<file path="src/rtl/jtag_host_ctrl_pkg.sv">
// Shared definitions for the JTAG host controller and its TAP next-state function.
// - DW / LW        : maximum scan length in bits and the width of the LEN field
// - tap_state_e    : 16-state TAP encoding, identical to the target-side decoder
// - seq_state_e    : host sequencer states
// - RstCnt         : countdown start for the TMS-only reset walk
package jtag_host_ctrl_pkg;

    localparam int unsigned DW = 32;
    localparam int unsigned LW = $clog2(DW);

    typedef enum logic [3:0] {
        TapTlr     = 4'd0,
        TapRti     = 4'd1,
        TapSelDr   = 4'd2,
        TapSelIr   = 4'd3,
        TapCapDr   = 4'd4,
        TapShDr    = 4'd5,
        TapEx1Dr   = 4'd6,
        TapPauseDr = 4'd7,
        TapEx2Dr   = 4'd8,
        TapUpDr    = 4'd9,
        TapCapIr   = 4'd10,
        TapShIr    = 4'd11,
        TapEx1Ir   = 4'd12,
        TapPauseIr = 4'd13,
        TapEx2Ir   = 4'd14,
        TapUpIr    = 4'd15
    } tap_state_e;

    typedef enum logic [2:0] {
        StRstSeq,
        StIdle,
        StPre,
        StShift,
        StPost
    } seq_state_e;

    // Five TMS=1 cycles, one TMS=0 cycle, then DONE: counts 5..2 -> 1, 1 -> 0, 0 -> done.
    localparam logic [LW-1:0] RstCnt = LW'(5);

endpackage

</file>
<file path="src/rtl/jtag_host_ctrl_if.sv">
// Command and pin bundle of the JTAG host controller.
// - start/ir_sel/len/data_in/tap_rst : scan or reset request from the command source
// - tdo                              : target serial output
// - tms/tdi                          : registered pins to the target
// - busy/done/data_out/tap_state     : status, captured TDO bits, modelled TAP state
// master: command source / pin environment; slave: the controller.
interface jtag_host_ctrl_if;
    import jtag_host_ctrl_pkg::*;

    logic          start;
    logic          ir_sel;
    logic [LW-1:0] len;
    logic [DW-1:0] data_in;
    logic          tap_rst;
    logic          tdo;
    logic          tms;
    logic          tdi;
    logic          busy;
    logic          done;
    logic [DW-1:0] data_out;
    logic [3:0]    tap_state;

    modport master (
        output start, ir_sel, len, data_in, tap_rst, tdo,
        input  tms, tdi, busy, done, data_out, tap_state
    );

    modport slave (
        input  start, ir_sel, len, data_in, tap_rst, tdo,
        output tms, tdi, busy, done, data_out, tap_state
    );

endinterface

</file>
<file path="src/rtl/jtag_tap_next.sv">
// Combinational IEEE 1149.1 TAP next-state function.
// - state_i : current TAP state
// - tms_i   : TMS sampled on the coming TCK rising edge
// - state_o : TAP state after that edge
module jtag_tap_next
    import jtag_host_ctrl_pkg::*;
(
    input  tap_state_e state_i,
    input  logic       tms_i,
    output tap_state_e state_o
);

    always_comb begin
        state_o = TapTlr;
        unique case (state_i)
            TapTlr:     state_o = tms_i ? TapTlr   : TapRti;
            TapRti:     state_o = tms_i ? TapSelDr : TapRti;
            TapSelDr:   state_o = tms_i ? TapSelIr : TapCapDr;
            TapSelIr:   state_o = tms_i ? TapTlr   : TapCapIr;
            TapCapDr:   state_o = tms_i ? TapEx1Dr : TapShDr;
            TapShDr:    state_o = tms_i ? TapEx1Dr : TapShDr;
            TapEx1Dr:   state_o = tms_i ? TapUpDr  : TapPauseDr;
            TapPauseDr: state_o = tms_i ? TapEx2Dr : TapPauseDr;
            TapEx2Dr:   state_o = tms_i ? TapUpDr  : TapShDr;
            TapUpDr:    state_o = tms_i ? TapSelDr : TapRti;
            TapCapIr:   state_o = tms_i ? TapEx1Ir : TapShIr;
            TapShIr:    state_o = tms_i ? TapEx1Ir : TapShIr;
            TapEx1Ir:   state_o = tms_i ? TapUpIr  : TapPauseIr;
            TapPauseIr: state_o = tms_i ? TapEx2Ir : TapPauseIr;
            TapEx2Ir:   state_o = tms_i ? TapUpIr  : TapShIr;
            TapUpIr:    state_o = tms_i ? TapSelDr : TapRti;
        endcase
    end

endmodule

</file>
<file path="src/rtl/jtag_host_ctrl.sv">
// JTAG host controller: turns one "scan N bits into IR or DR" request (or a TAP reset
// request) into the TMS/TDI walk, captures TDO and tracks the target TAP state.
// - tck_i  : JTAG clock, all logic on the rising edge
// - rst_i  : synchronous active-high reset; restarts the TMS reset walk
// - bus_if : command, status and pin bundle (slave side)
module jtag_host_ctrl
    import jtag_host_ctrl_pkg::*;
(
    input  logic tck_i,
    input  logic rst_i,
    jtag_host_ctrl_if.slave bus_if
);

    seq_state_e    st_q, st_d;
    tap_state_e    tap_q, tap_d;
    logic [LW-1:0] cnt_q, cnt_d;
    logic [LW-1:0] cap_q, cap_d;
    logic          ir_q, ir_d;
    logic [LW-1:0] len_q, len_d;
    logic [DW-1:0] sh_q, sh_d;
    logic [DW-1:0] dout_q, dout_d;
    logic          tms_q, tms_d;
    logic          tdi_q, tdi_d;
    logic          done_q, done_d;
    logic          acc_rst, acc_scan;

    // TAP model advances on the TMS that was on the pin during the cycle just ending.
    jtag_tap_next u_tap_next (
        .state_i (tap_q),
        .tms_i   (tms_q),
        .state_o (tap_d)
    );

    // TAP_RST has priority over START when both arrive together.
    assign acc_rst  = (st_q == StIdle) && bus_if.tap_rst;
    assign acc_scan = (st_q == StIdle) && !bus_if.tap_rst && bus_if.start && (tap_q == TapRti);

    always_ff @(posedge tck_i) begin
        if (rst_i) begin
            st_q   <= StRstSeq;
            tap_q  <= TapTlr;
            cnt_q  <= RstCnt;
            cap_q  <= '0;
            ir_q   <= 1'b0;
            len_q  <= '0;
            sh_q   <= '0;
            dout_q <= '0;
            tms_q  <= 1'b1;
            tdi_q  <= 1'b0;
            done_q <= 1'b0;
        end else begin
            st_q   <= st_d;
            tap_q  <= tap_d;
            cnt_q  <= cnt_d;
            cap_q  <= cap_d;
            ir_q   <= ir_d;
            len_q  <= len_d;
            sh_q   <= sh_d;
            dout_q <= dout_d;
            tms_q  <= tms_d;
            tdi_q  <= tdi_d;
            done_q <= done_d;
        end
    end

    // Sequencer next state, counters, shift and capture registers.
    always_comb begin
        st_d   = st_q;
        cnt_d  = cnt_q;
        cap_d  = cap_q;
        ir_d   = ir_q;
        len_d  = len_q;
        sh_d   = sh_q;
        dout_d = dout_q;
        unique case (st_q)
            StRstSeq: begin
                if (cnt_q == '0) st_d = StIdle;
                else             cnt_d = cnt_q - LW'(1);
            end
            StIdle: begin
                if (acc_rst) begin
                    st_d  = StRstSeq;
                    cnt_d = RstCnt;
                end else if (acc_scan) begin
                    st_d   = StPre;
                    ir_d   = bus_if.ir_sel;
                    len_d  = bus_if.len;
                    sh_d   = bus_if.data_in;
                    // Remaining preamble cycles after the first TMS=1 driven now.
                    cnt_d  = bus_if.ir_sel ? LW'(2) : LW'(1);
                    cap_d  = '0;
                    dout_d = '0;
                end
            end
            StPre: begin
                if (cnt_q == '0) begin
                    st_d  = StShift;
                    cnt_d = len_q;
                end else begin
                    cnt_d = cnt_q - LW'(1);
                end
            end
            StShift: begin
                sh_d = sh_q >> 1;
                if (cnt_q == '0) begin
                    st_d  = StPost;
                    cnt_d = LW'(2);
                end else begin
                    cnt_d = cnt_q - LW'(1);
                end
            end
            StPost: begin
                if (cnt_q == '0) st_d = StIdle;
                else             cnt_d = cnt_q - LW'(1);
            end
            default: st_d = StRstSeq;
        endcase
        if ((tap_q == TapShIr) || (tap_q == TapShDr)) begin
            dout_d[cap_q] = bus_if.tdo;
            cap_d         = cap_q + LW'(1);
        end
    end

    // Pin values for the next cycle and the DONE pulse.
    always_comb begin
        tms_d  = 1'b0;
        tdi_d  = 1'b0;
        done_d = 1'b0;
        unique case (st_q)
            StRstSeq: begin
                tms_d  = (cnt_q > LW'(1));
                done_d = (cnt_q == '0);
            end
            StIdle:  tms_d = acc_rst || acc_scan;
            StPre:   tms_d = ir_q && (cnt_q == LW'(2));
            StShift: begin
                tms_d = (cnt_q == '0);
                tdi_d = sh_q[0];
            end
            StPost: begin
                tms_d  = (cnt_q == LW'(2));
                done_d = (cnt_q == '0);
            end
            default: tms_d = 1'b1;
        endcase
    end

    assign bus_if.tms       = tms_q;
    assign bus_if.tdi       = tdi_q;
    assign bus_if.busy      = (st_q != StIdle);
    assign bus_if.done      = done_q;
    assign bus_if.data_out  = dout_q;
    assign bus_if.tap_state = tap_q;

endmodule
</file>
<file path="src/flat_wrapper.sv">
// flat-port wrapper written by rule: the top's interface ports become plain ports
module jtag_host_ctrl_flat import jtag_host_ctrl_pkg::*;
  (tck_i, rst_i, bus_if_start, bus_if_ir_sel, bus_if_len, bus_if_data_in, bus_if_tap_rst, bus_if_tdo, bus_if_tms, bus_if_tdi, bus_if_busy, bus_if_done, bus_if_data_out, bus_if_tap_state);
  jtag_host_ctrl_if bus_if_i ();
  input  logic tck_i;
  input  logic rst_i;
  input wire logic [$bits(bus_if_i.start)-1:0] bus_if_start;
  input wire logic [$bits(bus_if_i.ir_sel)-1:0] bus_if_ir_sel;
  input wire logic [$bits(bus_if_i.len)-1:0] bus_if_len;
  input wire logic [$bits(bus_if_i.data_in)-1:0] bus_if_data_in;
  input wire logic [$bits(bus_if_i.tap_rst)-1:0] bus_if_tap_rst;
  input wire logic [$bits(bus_if_i.tdo)-1:0] bus_if_tdo;
  output wire logic [$bits(bus_if_i.tms)-1:0] bus_if_tms;
  output wire logic [$bits(bus_if_i.tdi)-1:0] bus_if_tdi;
  output wire logic [$bits(bus_if_i.busy)-1:0] bus_if_busy;
  output wire logic [$bits(bus_if_i.done)-1:0] bus_if_done;
  output wire logic [$bits(bus_if_i.data_out)-1:0] bus_if_data_out;
  output wire logic [$bits(bus_if_i.tap_state)-1:0] bus_if_tap_state;
  assign bus_if_i.start = bus_if_start;
  assign bus_if_i.ir_sel = bus_if_ir_sel;
  assign bus_if_i.len = bus_if_len;
  assign bus_if_i.data_in = bus_if_data_in;
  assign bus_if_i.tap_rst = bus_if_tap_rst;
  assign bus_if_i.tdo = bus_if_tdo;
  assign bus_if_tms = bus_if_i.tms;
  assign bus_if_tdi = bus_if_i.tdi;
  assign bus_if_busy = bus_if_i.busy;
  assign bus_if_done = bus_if_i.done;
  assign bus_if_data_out = bus_if_i.data_out;
  assign bus_if_tap_state = bus_if_i.tap_state;
  jtag_host_ctrl u_core (.tck_i(tck_i), .rst_i(rst_i), .bus_if(bus_if_i));
endmodule
</file>
<file path="config.mk">
export PLATFORM = asap7
export DESIGN_NAME = jtag_host_ctrl_flat
export DESIGN_NICKNAME = d
export VERILOG_FILES = /design/src/rtl/jtag_host_ctrl_pkg.sv /design/src/rtl/jtag_host_ctrl_if.sv /design/src/rtl/jtag_tap_next.sv /design/src/rtl/jtag_host_ctrl.sv /design/src/flat_wrapper.sv
export SDC_FILE = /design/constraint.sdc
export NUM_CORES = 1
export LEC_CHECK = 0
export ABC_CLOCK_PERIOD_IN_PS = 286
export BUFFER_PORTS_ARGS = -buffer_cell BUFx2_ASAP7_75t_R
export CORE_ASPECT_RATIO = 0.8
export CORE_MARGIN = 1
export CORE_UTILIZATION = 58
export CORNER = BC
export CTS_CLUSTER_DIAMETER = 5
export DETAILED_ROUTE_END_ITERATION = 6
export HOLD_SLACK_MARGIN = 12.0
export PLACE_DENSITY = 0.79
export SLEW_MARGIN = 30
export SYNTH_ARGS = -nofsm -noshare
export SYNTH_HDL_FRONTEND = slang
export SYNTH_HIERARCHICAL = 1
export SYNTH_MINIMUM_KEEP_SIZE = 0
export SYNTH_SLANG_ARGS = --single-unit
</file>
<file path="constraint.sdc">
# times in ps, capacitances in fF
create_clock -name tck_i -period 286 [get_ports tck_i]
set_clock_uncertainty 20 [all_clocks]
set_input_delay 42.9 -clock tck_i [delete_from_list [all_inputs] [get_ports tck_i]]
set_output_delay 42.9 -clock tck_i [all_outputs]
set_load 5 [all_outputs]
</file>
=== Yosys cells after proc, flatten, opt, wreduce, memory -nomap -nowiden ===
Cells that the tools add are included.

* Bits in registers: 90
* Bits of input ports: 43
* Output and inout port bits: 40
* Word-level logic and storage cells: 116

* Add/subtract/negate cells: 2
* Magnitude comparators: 3
* Eq/ne operators: 29
* Muxes and demuxes: 41
* Bitwise logic cells: 3
* Reduce and logical (&&, ||, !) cells: 27

{| class="wikitable"
|+ Operator list
! cell !! number
|-
| $mux 32 || 6
|-
| $pmux 32 s2 || 1
|-
| $pmux 4 s12 || 1
|-
| $mux 5 || 9
|-
| $bwmux 32 || 1
|-
| $eq 4x4->1 const B || 8
|-
| $mux 3 || 8
|-
| $pmux 5 s4 || 1
|-
| $eq 4x3->1 const B || 4
|-
| $mux 4 || 4
|-
| $pmux 3 s4 || 1
|-
| $reduce_and 3->1 || 4
|-
| $mux 2 || 5
|-
| $reduce_or 2->1 || 5
|-
| $eq 4x2->1 const B || 2
|-
| $ne 2x1->1 const B || 4
|-
| $eq 3x2->1 const B || 2
|-
| $logic_and 1x1->1 || 6
|-
| $lt 5x6->1 const B || 1
|-
| $ne 2x2->1 const B || 3
|-
| $ne 3x1->1 const B || 2
|-
| $reduce_bool 2->1 || 3
|-
| $add 5x1->5 const B || 1
|-
| $demux 1 s5 || 1
|-
| 18 further kinds || 22
|}

=== Longest topological paths before layout ===
Gate-level depths: netlist (run 1).

* Depth after elaboration: 9
* Mapped depth: 8
* Gate-level depth less buffers: 6

=== Cells and area by module ===
The synthesis (run 1) kept the hierarchy.

{| class="wikitable"
|+ By module, submodules not included
! module !! times used !! cells an instance !! area an instance (µm²) !! seq. area each (µm²)
|-
| jtag_host_ctrl || 1 || 546 || 71.063 || 26.244
|-
| jtag_tap_next || 1 || 34 || 3.485 || 0.000
|}

=== Least setup slack after synthesis (run 1) ===
OpenSTA, ideal clock, no wires.

* Path kind: register to register
* Start point: register u_core.tap_q[1] (netlist: u_core/bus_if.tap_state[1])
* End point: register u_core.dout_q[7] (netlist: u_core/bus_if.data_out[7])
* Library setup time: 15.1 ps
* Arrival: 178.4 ps
* Data required time: 250.9 ps
* Slack: 72.5 ps
* Cell stages (with the launch flop): 8
* Buffers on the path: 2
* Clock period less this slack: 213.5 ps
* Cells stage by stage: DFFHQNx1 INVx1 AND3x1 BUFx6f OA211x2 BUFx6f AND3x1 OA21x2

* Cells in the longest elaborated chain, start to end: 7
* Elaborated cells on any way between the ends: 10
* Those cells by class: 3 x eq/ne; 5 x mux; 2 x reduce/logical

{| class="wikitable"
|+ Ends and longest elaborated chain
! item !! RTL line !! RTL
|-
| from (decl) || jtag_host_ctrl.sv:15 || <nowiki>tap_state_e tap_q, tap_d;</nowiki>
|-
| from (signal assigned) || jtag_host_ctrl.sv:41 || <nowiki>tap_q <= TapTlr;</nowiki>
|-
| from (signal assigned) || jtag_host_ctrl.sv:53 || <nowiki>tap_q <= tap_d;</nowiki>
|-
| $eq 4x1->1 || jtag_host_ctrl.sv:36 || <nowiki>assign acc_scan = (st_q == StIdle) && !bus_if.tap_rst && bus_if.start && (tap_q == TapRti);</nowiki>
|-
| $logic_and 1x1->1 || jtag_host_ctrl.sv:36 ||
|-
| $mux 32 || jtag_host_ctrl.sv:84 || <nowiki>end else if (acc_scan) begin</nowiki>
|-
| $mux 32 || jtag_host_ctrl.sv:81 || <nowiki>if (acc_rst) begin</nowiki>
|-
| $mux 32 || jtag_host_ctrl.sv:75 || <nowiki>unique case (st_q)</nowiki>
|-
| $bwmux 32 || jtag_host_ctrl.sv:119 || <nowiki>dout_d[cap_q] = bus_if.tdo;</nowiki>
|-
| $mux 32 (*) || jtag_host_ctrl.sv:118 || <nowiki>if ((tap_q == TapShIr) || (tap_q == TapShDr)) begin</nowiki>
|-
| to (signal assigned) || jtag_host_ctrl.sv:59 || <nowiki>dout_q <= dout_d;</nowiki>
|-
| to (decl) || jtag_host_ctrl.sv:21 || <nowiki>logic [DW-1:0] dout_q, dout_d;</nowiki>
|}

Every way passes the cells marked *; elsewhere a longest branch is shown, timed or not.
A chain may end at the register's enable or synchronous reset.

=== Worst setup path after layout (run 1) ===
* Start point: register u_core.st_q[0]
* End point: register u_core.sh_q[1]

* Cells in the longest elaborated chain, start to end: 6
* Elaborated cells on any way between the ends: 11
* Those cells by class: 4 x eq/ne; 1 x mux; 6 x reduce/logical

{| class="wikitable"
|+ Ends and longest elaborated chain
! item !! RTL line !! RTL
|-
| from (decl) || jtag_host_ctrl.sv:14 || <nowiki>seq_state_e st_q, st_d;</nowiki>
|-
| from (signal assigned) || jtag_host_ctrl.sv:40 || <nowiki>st_q <= StRstSeq;</nowiki>
|-
| from (signal assigned) || jtag_host_ctrl.sv:52 || <nowiki>st_q <= st_d;</nowiki>
|-
| $eq 3x1->1 || jtag_host_ctrl.sv:35, jtag_host_ctrl.sv:36, jtag_host_ctrl.sv:75 ||
|-
| $logic_and 1x1->1 (3 in a row) || jtag_host_ctrl.sv:36 ||
|-
| $ne 2x1->1 (no source line) || -- ||
|-
| $reduce_and 3->1 (no source line) || -- ||
|-
| to (signal assigned) || jtag_host_ctrl.sv:46 || <nowiki>sh_q <= '0;</nowiki>
|-
| to (signal assigned) || jtag_host_ctrl.sv:58 || <nowiki>sh_q <= sh_d;</nowiki>
|-
| to (decl) || jtag_host_ctrl.sv:20 || <nowiki>logic [DW-1:0] sh_q, sh_d;</nowiki>
|}

Several ways; a longest one is shown, not always the timed one.

==> results_dict.tcl, run 1 <==
set metrics [dict create \
    hold_viol_final 0 \
    ioPinCount 83 \
    drtIter0Drc 179 \
    hp-start "bus_if_data_in[9]" \
    cp_data_arrival_time_ps 277 \
    dp_slack_ps 44.46 \
    totalWireLength_um 1466 \
    synth_common_cells "DFFHQNx1 (90), INVx1 (87), AND3x1 (48), OA21x2 (48), AOI21x1 (36)" \
    drc 0 \
    clk_path_buf_depth 2 \
    initial_core_util_pct 59.06 \
    routedLengthm2_um 563 \
    max_stage_delay_ps 58 \
    die_w_um 14.68 \
    io_buffer_count 82 \
    path_clk_slew_ps 19 \
    crit_path_top_delay_cell "DFFHQNx1" \
    synthCells 580 \
    ctsRootBufferMaster "BUFx4" \
    critPathRequiredTime_ps 302 \
    rsz0062_at_grt "no" \
    crit_chain "INVx3 > AND4x2 > AND2x4 > BUFx6f > AOI22x1 > BUFx2 > AOI21x1" \
    grt_overflow 0 \
    die_area_sq_um 178.2 \
    status "finished clean" \
    m4_length_um 134 \
    max_cap_viol_count 0 \
    worstHoldEndpoint "u_core/sh_q[9]" \
    die_y_um 12.14 \
    r2r-start "u_core/st_q[0]" \
    synth-seq-cells 90 \
    synth_top_cell_area_share_pct 35.20 \
    ys_seq_area_share_pct 35.20 \
    first_pass_iters 4 \
    layout_setup_ws_ps 24.57 \
    dr_wl_m3_um 721 \
    syn2layout_area_growth_pct 16.60 \
    netlist_area_sq_um 74.55 \
    routed-via-count 5721 \
    ant_nets 0 \
    grt_start_max_net_pins 55 \
    num-fill-cells 609 \
    ys_top_cells_by_area "DFFHQNx1 (35%), AOI211x1 (7.3%), OA21x2 (6.6%)" \
    endpoint_kind "flip-flop" \
    syn_area_per_cell_sq_um 0.1285 \
    setup_tns_ps 0 \
    fmax_ghz 3.825 \
    yosysTopAreaCell "DFFHQNx1" \
    cp_max_fo 30 \
    slew_violations 0 \
    layout.nets 759 \
    async_reset_ff_share_pct 0 \
    layout-drive-gt1-share_pct 42.22 \
    antenna_cells 0 \
    power.density_mw_per_mm2 13900 \
    clock_latency_ps 49 \
    cts_tree "done" \
    multiInputGateArea_sq_um 38.62 \
    path_class "reg -> reg" \
    fin_crit_sh_pct 91.41 \
    rr_endpoint "u_core/sh_q[1]" \
    rows 37 \
    ys.warnings.count 34 \
    ff2ff_setup_slack_ps 25 \
    synthDistinctLibCells 40 \
    holdPathStages 5 \
    coreArea_sq_um 126.2 \
    postCtsSetupRepairBufs 0 \
    grt_pass1_vias 5369 \
    reg2regPathDepth 7 \
    leakage_nw 55.95 \
    hold_class "in -> reg" \
    cts_inserted_buffers 9 \
    ir_worst_vdd_mv 4.915 \
    cp-start-kind "flip-flop" \
    htree_levels 3 \
    relSlewSlack_pct 63.01 \
    path_delay_family "simple AND/OR/NAND/NOR gates" \
    grt_pass1_wl_um 2448 \
    gp_congestion 0.5528 \
    worst_pin_slew_ps 118.4 \
    seq_area_sq_um 26.24 \
    track_usage_pct 10.27 \
    synth_most_common_cell "DFFHQNx1" \
    hpwl_um 954.7 \
    cp_num_buf_inv 3 \
    synth_nets 623 \
    setup_viol_count_final 0 \
    synth_ff_type "DFFHQNx1" \
    finalWorstPathRequiredPeriod_ps 261.4 \
    avgRoutedWirePerCell_um 1.846 \
    clock-sinks 90 \
    vias_per_cell 7.205 \
]
worst min-delay path, cell delays in order:
cell and delay (ps):
BUFx2 11, BUFx2 12, INVx1 4, AO221x1 19
AOI21x1 6
layer usage:
metal / global-route usage, % / vias to the layer above
M4: 3.547 / 57
M5: 2.624 / 2
M2: 23.64 / 3040
M7: 0 / -
M1: - / 2308
M3: 20.33 / 314
M6: 0 / 0
logic make-up (layout without fill, tap and decap cells):
kind of cell / count (synthesis) / in the layout / share of synthesized area, %
AOI/OAI and AO/OA: 206 / 206 / 34.58
xor gates and xnor gates: 1 / 1 / 0.2151
buffers and inverters: 147 / 287 / 12.99
and+or+nand+nor: 136 / 136 / 17.02
DFF: 90 / 90 / 35.20
final cells by class:
class,instances,share of cell area (%)
Clock buffer,13,2.415
Clock inverter,2,0.1677
Inverter,92,4.797
Multi-Input combinational cell,343,44.43
Sequential cell,90,30.19
Tap cell,74,2.482
Timing Repair Buffer,180,15.51
how the worst max path moves through the flow:
stage,from,end,slack (ps),depth (start not counted)
final,u_core/st_q[0],u_core/sh_q[1],25,7
after global routing,u_core/st_q[0],u_core/sh_q[1],22,7
after CTS,u_core/st_q[0],bus_if_busy,32,4
after detailed placement,u_core/bus_if.tap_state[3],u_core/bus_if.data_out[9],44,5
after global placement,u_core/bus_if.tap_state[3],u_core/bus_if.data_out[10],47,5
after floorplan,u_core/bus_if.tap_state[1],u_core/bus_if.data_out[7],73,7
cell usage in the layout (no fill, tap or decap), types with 5 or more instances in the layout:
cell        n
BUFx2     168
DFFHQNx1   90
INVx1      87
AND3x1     48
OA21x2     48
AOI21x1    36
AOI211x1   31
OA211x2    24
OR3x1      23
AO21x1     19
AOI22x1    19
NAND2x1    17
AND2x2     14
AO221x1    14
BUFx3      10
BUFx4       9
AND4x1      6
NOR2x1      6
OAI21x1     5
OR2x2       5
per-stage QoR:
stage	cells	hold slack (ps)	instance area [sq um]	util, %	power, mW
after global routing	794	12.31	86.93	68.86	1.241
after global placement	694	15.31	78.48	62.17	0.8380
after detailed placement	694	15.80	78.48	62.17	0.8418
final	794	14.04	86.93	68.86	1.208
after CTS	792	12.03	86.78	68.75	1.210
after floorplan	580	14.63	74.55	-	0.8159
sequential cells by signal (all words and copies together) (netlist names):
register and count:
u_core/bus_if.data_out 32, u_core/sh_q 32, u_core/cap_q 5, u_core/cnt_q 5, u_core/len_q 5, u_core/bus_if.tap_state 4
u_core/st_q 3, u_core/bus_if.done 1, u_core/bus_if.tdi 1, u_core/bus_if.tms 1, u_core/ir_q 1
power breakdown:
group / switching, mW / total (mW) / internal [mW] / leakage [nW]
Clock: 0.164 / 0.364 / 0.199 / 1.97
Combinational: 0.150 / 0.305 / 0.155 / 39.2
Sequential: 0.0306 / 0.539 / 0.508 / 14.8
timing repair:
item | CTS | global route
hold endpoints to repair | 40 | 2
gates resized for setup | 0 | 0
hold buffers | 83 | 2
Power figures use the tool's default switching activity.
==> run 2, diff against run 1 <==
--- a/config.mk
+++ b/config.mk
@@ -18,6 +18,4 @@
 export SLEW_MARGIN = 30
 export SYNTH_ARGS = -nofsm -noshare
 export SYNTH_HDL_FRONTEND = slang
-export SYNTH_HIERARCHICAL = 1
-export SYNTH_MINIMUM_KEEP_SIZE = 0
 export SYNTH_SLANG_ARGS = --single-unit
==> results_dict.tcl, run 2 <==
set metrics [dict create \
    holdPathStages 4 \
    path_clk_slew_ps 21 \
    rr_endpoint "u_core.sh_q[31]" \
    hp-start "bus_if_data_in[3]" \
    final_cell_mix "BUFx2 (140), DFFHQNx1 (90), INVx1 (84)" \
    drtIter0Drc 144 \
    crit_path_top_delay_cell "DFFHQNx1" \
    hold_class "in -> reg" \
    synth_top_cell_area_share_pct 36.33 \
    switchingPower_mw 0.3836 \
    die_w_um 14.48 \
    r2r-start "u_core.bus_if.tap_state[1]" \
    ff2ff_setup_slack_ps 14 \
    synth_common_cells "DFFHQNx1 (90), INVx1 (85), OA21x2 (73)" \
    slew_violations 0 \
    die_y_um 11.98 \
    synth_most_common_cell "DFFHQNx1" \
    max_cap_viol_count 0 \
    ys_top_cells_by_area "DFFHQNx1 (36%), OA21x2 (10%), AO32x1 (5.8%)" \
    totalWireLength_um 1456 \
    grt_pass1_wl_um 2378 \
    path_class "reg -> reg" \
    max_stage_delay_ps 71 \
    total_power_mw 1.215 \
    cp_num_buf_inv 2 \
    grt_pass1_vias 5060 \
    synthCells 588 \
    critPathRequiredTime_ps 308 \
    cp_max_fo 32 \
    finalWorstPathRequiredPeriod_ps 272.0 \
    relSlewSlack_pct 72.01 \
    rows 36 \
    endpoint_kind "flip-flop" \
    fin_crit_sh_pct 95.10 \
    pwr-share-clk_pct 28.1 \
    synthDistinctLibCells 36 \
    setup_viol_count_final 0 \
    reg2regPathDepth 6 \
    grt_overflow 0 \
    antenna_cells 0 \
    io_buffer_count 82 \
    ys.warnings.count 1 \
    initial_core_util_pct 59.84 \
    syn_area_per_cell_sq_um 0.1229 \
    gp_congestion 0.5621 \
    first_pass_iters 4 \
    intPower_mw 0.8310 \
    worst_pin_slew_ps 89.58 \
    async_reset_ff_share_pct 0 \
    track_usage_pct 10.20 \
    avgRoutedWirePerCell_um 1.893 \
    coreArea_sq_um 120.7 \
    netlist_area_sq_um 72.24 \
    cp-start-kind "flip-flop" \
    hpwl_um 955.3 \
    syn2layout_area_growth_pct 14.53 \
    vias_per_cell 7.371 \
    ant_nets 0 \
    whs_ps 13.56 \
    startpoint "u_core.bus_if.tap_state[1]" \
    drc 0 \
    fmax_ghz 3.677 \
    layout_commonest_cell "BUFx2" \
    ir_worst_vdd_mv 5.597 \
    layout-drive-gt1-share_pct 42.61 \
    postCtsSetupRepairBufs 0 \
    switching_share_pct 31.58 \
    path_delay_family "simple AND/OR/NAND/NOR gates" \
    hold_viol_final 0 \
    seqPwrFrac_pct 46.2 \
    ctsRootBufferMaster "BUFx4" \
    status "finished clean" \
    synth_ff_type "DFFHQNx1" \
    clock-sinks 90 \
    synth_nets 631 \
    synth-seq-cells 90 \
    rsz0062_at_grt "no" \
    cp_data_arrival_time_ps 294 \
    post-route-util_pct 68.54 \
    layout.nets 735 \
    cts_resized 0 \
    cts_inserted_buffers 9 \
    clock_latency_ps 49 \
    comb_power_share_pct 25.7 \
    leakage_nw 53.62 \
    setup_tns_ps 0 \
    clk_path_buf_depth 2 \
    power.density_mw_per_mm2 14680 \
    htree_levels 3 \
    ioPinCount 83 \
    yosysTopAreaCell "DFFHQNx1" \
    die_area_sq_um 173.5 \
    ys_seq_area_share_pct 36.33 \
    worstHoldEndpoint "u_core.sh_q[3]" \
    crit_chain "AND5x2 > BUFx3 > AND2x4 > OR3x1 > AOI21x1 > BUFx2" \
    routed-via-count 5668 \
    cts_tree "done" \
    grt_start_max_net_pins 41 \
]
run 2: cell types whose count changed in the layout (fill, tap and decap cells not counted), sizes merged, moves of 19 or more:
| cell | change |
|---|---|
| AO32 | +32 |
| AOI21 | -32 |
| AOI22 | -19 |
| BUF | -30 |
| NOR2 | +29 |
| OA21 | +25 |
run 2: power by group through the flow:
stage / logic (mW) / registers [mW] / clock network, mW
finish: 0.313 / 0.561 / 0.341
detailed placement: 0.292 / 0.579 / 0
floorplan: 0.291 / 0.552 / 0
global placement: 0.289 / 0.579 / 0
global route: 0.325 / 0.563 / 0.355
CTS: 0.308 / 0.560 / 0.343
run 2: layer usage:
| layer | vias to the layer above | GRT usage (%) | wire [um] |
|---|---|---|---|
| M7 | - | 0 | 0 |
| M6 | 0 | 0 | 1 |
| M5 | 2 | 2.821 | 47 |
| M4 | 56 | 3.538 | 172 |
| M3 | 416 | 18.55 | 670 |
| M2 | 2932 | 25.20 | 564 |
| M1 | 2262 | - | - |
run 2: worst max path at each step:
stage,to,slack (ps),cells past startpoint
floorplan,u_core.bus_if.data_out[3],70,7
global placement,u_core.bus_if.data_out[11],40,5
detailed placement,u_core.bus_if.data_out[17],35,5
CTS,u_core.sh_q[31],27,6
global route,u_core.sh_q[31],16,6
finish,u_core.sh_q[31],14,6
run 2: tightest hold or removal path, cell delays in order:
cell    delay [ps]
BUFx2           10
BUFx2           12
AO32x1          15
OA21x2          16
run 2: logic make-up (layout without fill, tap and decap cells):
family	Yosys count	after routing	share of synthesized area, %
compound gates	196	196	31.32
xor+xnor	2	2	0.4440
buf+inv	147	256	12.37
flops	90	90	36.33
simple gates	153	153	19.54
run 2: layout make-up:
cell class | instances | area, sq um
sequential | 90 | 26.24
clock buffer | 13 | 1.779
multi-input combinational | 351 | 37.06
fill | 596 | 37.98
timing repair buffer | 150 | 11.21
tap | 72 | 2.100
clock inverter | 3 | 0.3208
inverter | 90 | 4.024
run 2: what timing repair did:
item	in CTS	in global routing
setup endpoints to repair	0	0
hold buffers	50	7
hold endpoints to repair	44	7
run 2: metrics by stage:
stage / cells / instance area, sq um / worst slack (ps)
finish: 769 / 82.74 / 14.03
global route: 769 / 82.74 / 15.89
detailed placement: 696 / 76.49 / 35.06
global placement: 696 / 76.49 / 40.24
CTS: 762 / 82.23 / 27.33
floorplan: 588 / 72.24 / 70.32
==> run 3, diff against run 2 <==
--- a/config.mk
+++ b/config.mk
@@ -5,16 +5,17 @@
 export SDC_FILE = /design/constraint.sdc
 export NUM_CORES = 1
 export LEC_CHECK = 0
+export ABC_AREA = 1
 export ABC_CLOCK_PERIOD_IN_PS = 286
 export BUFFER_PORTS_ARGS = -buffer_cell BUFx2_ASAP7_75t_R
 export CORE_ASPECT_RATIO = 0.8
 export CORE_MARGIN = 1
-export CORE_UTILIZATION = 58
+export CORE_UTILIZATION = 59
 export CORNER = BC
 export CTS_CLUSTER_DIAMETER = 5
 export DETAILED_ROUTE_END_ITERATION = 6
 export HOLD_SLACK_MARGIN = 12.0
-export PLACE_DENSITY = 0.79
+export PLACE_DENSITY = 0.8
 export SLEW_MARGIN = 30
 export SYNTH_ARGS = -nofsm -noshare
 export SYNTH_HDL_FRONTEND = slang
==> results_dict.tcl, run 3 <==
set metrics [dict create \
    status "finished clean" \
    synthCells 660 \
    syn_area_per_cell_sq_um 0.1223 \
    avgRoutedWirePerCell_um 1.716 \
    coreArea_sq_um 133.5 \
    cts_resized 0 \
    r2r-start "u_core.bus_if.tap_state[3]" \
    path_clk_slew_ps 21 \
    cts_inserted_buffers 9 \
    top_usage_layer "M2" \
    ys.warnings.count 1 \
    drc 0 \
    ioPinCount 83 \
    hold_class "in -> reg" \
    finalWorstPathRequiredPeriod_ps 267.7 \
    place_area_sq_um 86.56 \
    synth_most_common_cell "NAND2x1" \
    hp-start "bus_if_data_in[3]" \
    relSlewSlack_pct 42.48 \
    endpoint_kind "flip-flop" \
    syn2layout_area_growth_pct 20.99 \
    synthDistinctLibCells 32 \
    startpoint "u_core.bus_if.tap_state[3]" \
    comb_power_share_pct 32.7 \
    ctsRootBufferMaster "BUFx4" \
    totalWireLength_um 1568 \
    m4_usage_pct 2.769 \
    final_cell_mix "BUFx2 (190), NAND2x1 (107), INVx1 (97)" \
    rows 38 \
    path_delay_family "buffers and inverters" \
    grt_pass1_vias 5813 \
    gp_congestion 0.5279 \
    post-route-util_pct 73.13 \
    grt_overflow 0 \
    io_buffer_count 82 \
    grt_pass1_wl_um 2636 \
    setup_tns_ps 0 \
    max_cap_viol_count 0 \
    synth_nets 703 \
    initial_core_util_pct 60.44 \
    grt_start_max_net_pins 57 \
    die_area_sq_um 187.8 \
    synth_common_cells "NAND2x1 (107), INVx1 (97), DFFHQNx1 (90)" \
    vias_per_cell 6.469 \
    num-fill-cells 659 \
    cp-start-kind "flip-flop" \
    htree_levels 3 \
    final_cell_area_sq_um 97.64 \
    pwr-share-clk_pct 30.7 \
    antenna_cells 0 \
    intPower_mw 1.042 \
    hold_viol_final 0 \
    first_pass_iters 3 \
    clock_latency_ps 49 \
    die_y_um 12.46 \
    layout.nets 876 \
    cp_max_fo 27 \
    grtUsagem2_pct 24.11 \
    routed-via-count 5913 \
    cts.hold.buffers_added 107 \
    layout_commonest_cell "BUFx2" \
    cp_data_arrival_time_ps 292 \
    ys_seq_area_share_pct 32.52 \
    clock-sinks 90 \
    netlist_area_sq_um 80.70 \
    seqPwrFrac_pct 36.6 \
    postCtsSetupRepairBufs 0 \
    leakage_nw 65.96 \
    m3_usage_pct 22.27 \
    drtIter0Drc 84 \
    cp_num_buf_inv 3 \
    synth_ff_type "DFFHQNx1" \
    synth_top_cell_area_share_pct 32.52 \
    switching_share_pct 33.72 \
    crit_chain "AND2x2 > INVx1 > NOR2x2 > NAND2x2 > INVx3 > AOI22x1 > BUFx2 > AOI21x1" \
    switchingPower_mw 0.5301 \
    async_reset_ff_share_pct 0 \
    fin_crit_sh_pct 93.60 \
    setup_viol_count_final 0 \
    track_usage_pct 10.70 \
    crit_path_top_delay_cell "DFFHQNx1" \
    max_stage_delay_ps 59 \
    worst_pin_slew_ps 184.1 \
    layout-drive-gt1-share_pct 36.04 \
    slew_violations 0 \
    ys_top_cells_by_area "DFFHQNx1 (33%), NAND2x1 (12%), AOI21x1 (9.3%)" \
    synth-seq-cells 90 \
    power.density_mw_per_mm2 16100 \
    ant_nets 0 \
    cts_tree "done" \
    fmax_ghz 3.736 \
    clk_path_buf_depth 2 \
    rsz0062_at_grt "no" \
    ir_worst_vdd_mv 6.269 \
    path_class "reg -> reg" \
    die_w_um 15.08 \
    hpwl_um 1032 \
    yosysTopAreaCell "DFFHQNx1" \
    critPathRequiredTime_ps 311 \
]
[run 3: cell types whose count changed after synthesis, moves of 19 or more]
cell,previous run,this run
OA211x2,32,2
AND4x1,20,1
AND2x2,5,39
AND3x1,39,16
OAI21x1,4,32
AO32x1,36,0
NAND2x1,32,107
OA21x2,73,19
NAND3x1,0,32
AOI22x1,0,27
AOI21x1,4,64
[run 3: worst reg2reg max path: stages, from the launching register on]
cell      delay (ps)
DFFHQNx1          59
AND2x2            29
INVx1             13
NOR2x2            15
NAND2x2           24
INVx3             42
AOI22x1           36
BUFx2             18
AOI21x1            7
[run 3: logic make-up (layout without fill, tap and decap cells)]
kind of cell              Yosys count  in the layout  synth area share, %
AOI/OAI and AO/OA                 163            163                24.32
xor gates and xnor gates            2              2               0.3975
buffers and inverters             147            325                10.89
DFF                                90             90                32.52
and+or+nand+nor                   258            258                31.87
[run 3: path summary, 6_finish.rpt]
check | depth (start not counted) | end | slack, ps
setup / recovery | 8 | u_core.sh_q[7] | 18
hold / removal | 5 | u_core.sh_q[3] | 15
setup reg to reg | 8 | u_core.sh_q[7] | 18
hold reg to reg | 2 | u_core.bus_if.tdi | 25
[run 3: power by group through the flow]
stage	Combinational, mW	Sequential, mW	Clock [mW]
after detailed placement	0.484	0.594	0
after CTS	0.509	0.574	0.488
after global placement	0.479	0.594	0
after global routing	0.536	0.577	0.500
after floorplan	0.446	0.581	0
final	0.514	0.575	0.483
[run 3: stage by stage]
| step | instances | setup slack, ps | hold slack, ps | power (mW) |
|---|---|---|---|---|
| floorplan | 660 | 63.88 | 15.14 | 1.027 |
| global placement | 790 | 41.46 | 16.34 | 1.073 |
| detailed placement | 790 | 35.02 | 16.59 | 1.079 |
| CTS | 913 | 28.77 | 12.26 | 1.572 |
| global route | 914 | 11.91 | 13.03 | 1.614 |
| finish | 914 | 18.31 | 14.81 | 1.572 |
[run 3: area by class of cell]
type | instances | area [sq um] | area share, %
clock buffer | 15 | 3.135 | 3.210
clock inverter | 1 | 0.07290 | 0.07466
multi-input combinational | 423 | 45.66 | 46.77
timing repair buffer | 206 | 15.60 | 15.98
inverter | 103 | 4.709 | 4.823
sequential | 90 | 26.24 | 26.88
tap | 76 | 2.216 | 2.270
[run 3: metal layers]
metal,wire [um],vias up
M2,602,3121
M1,-,2445
M6,0,0
M3,798,285
M5,49,0
M4,118,62
M7,0,-
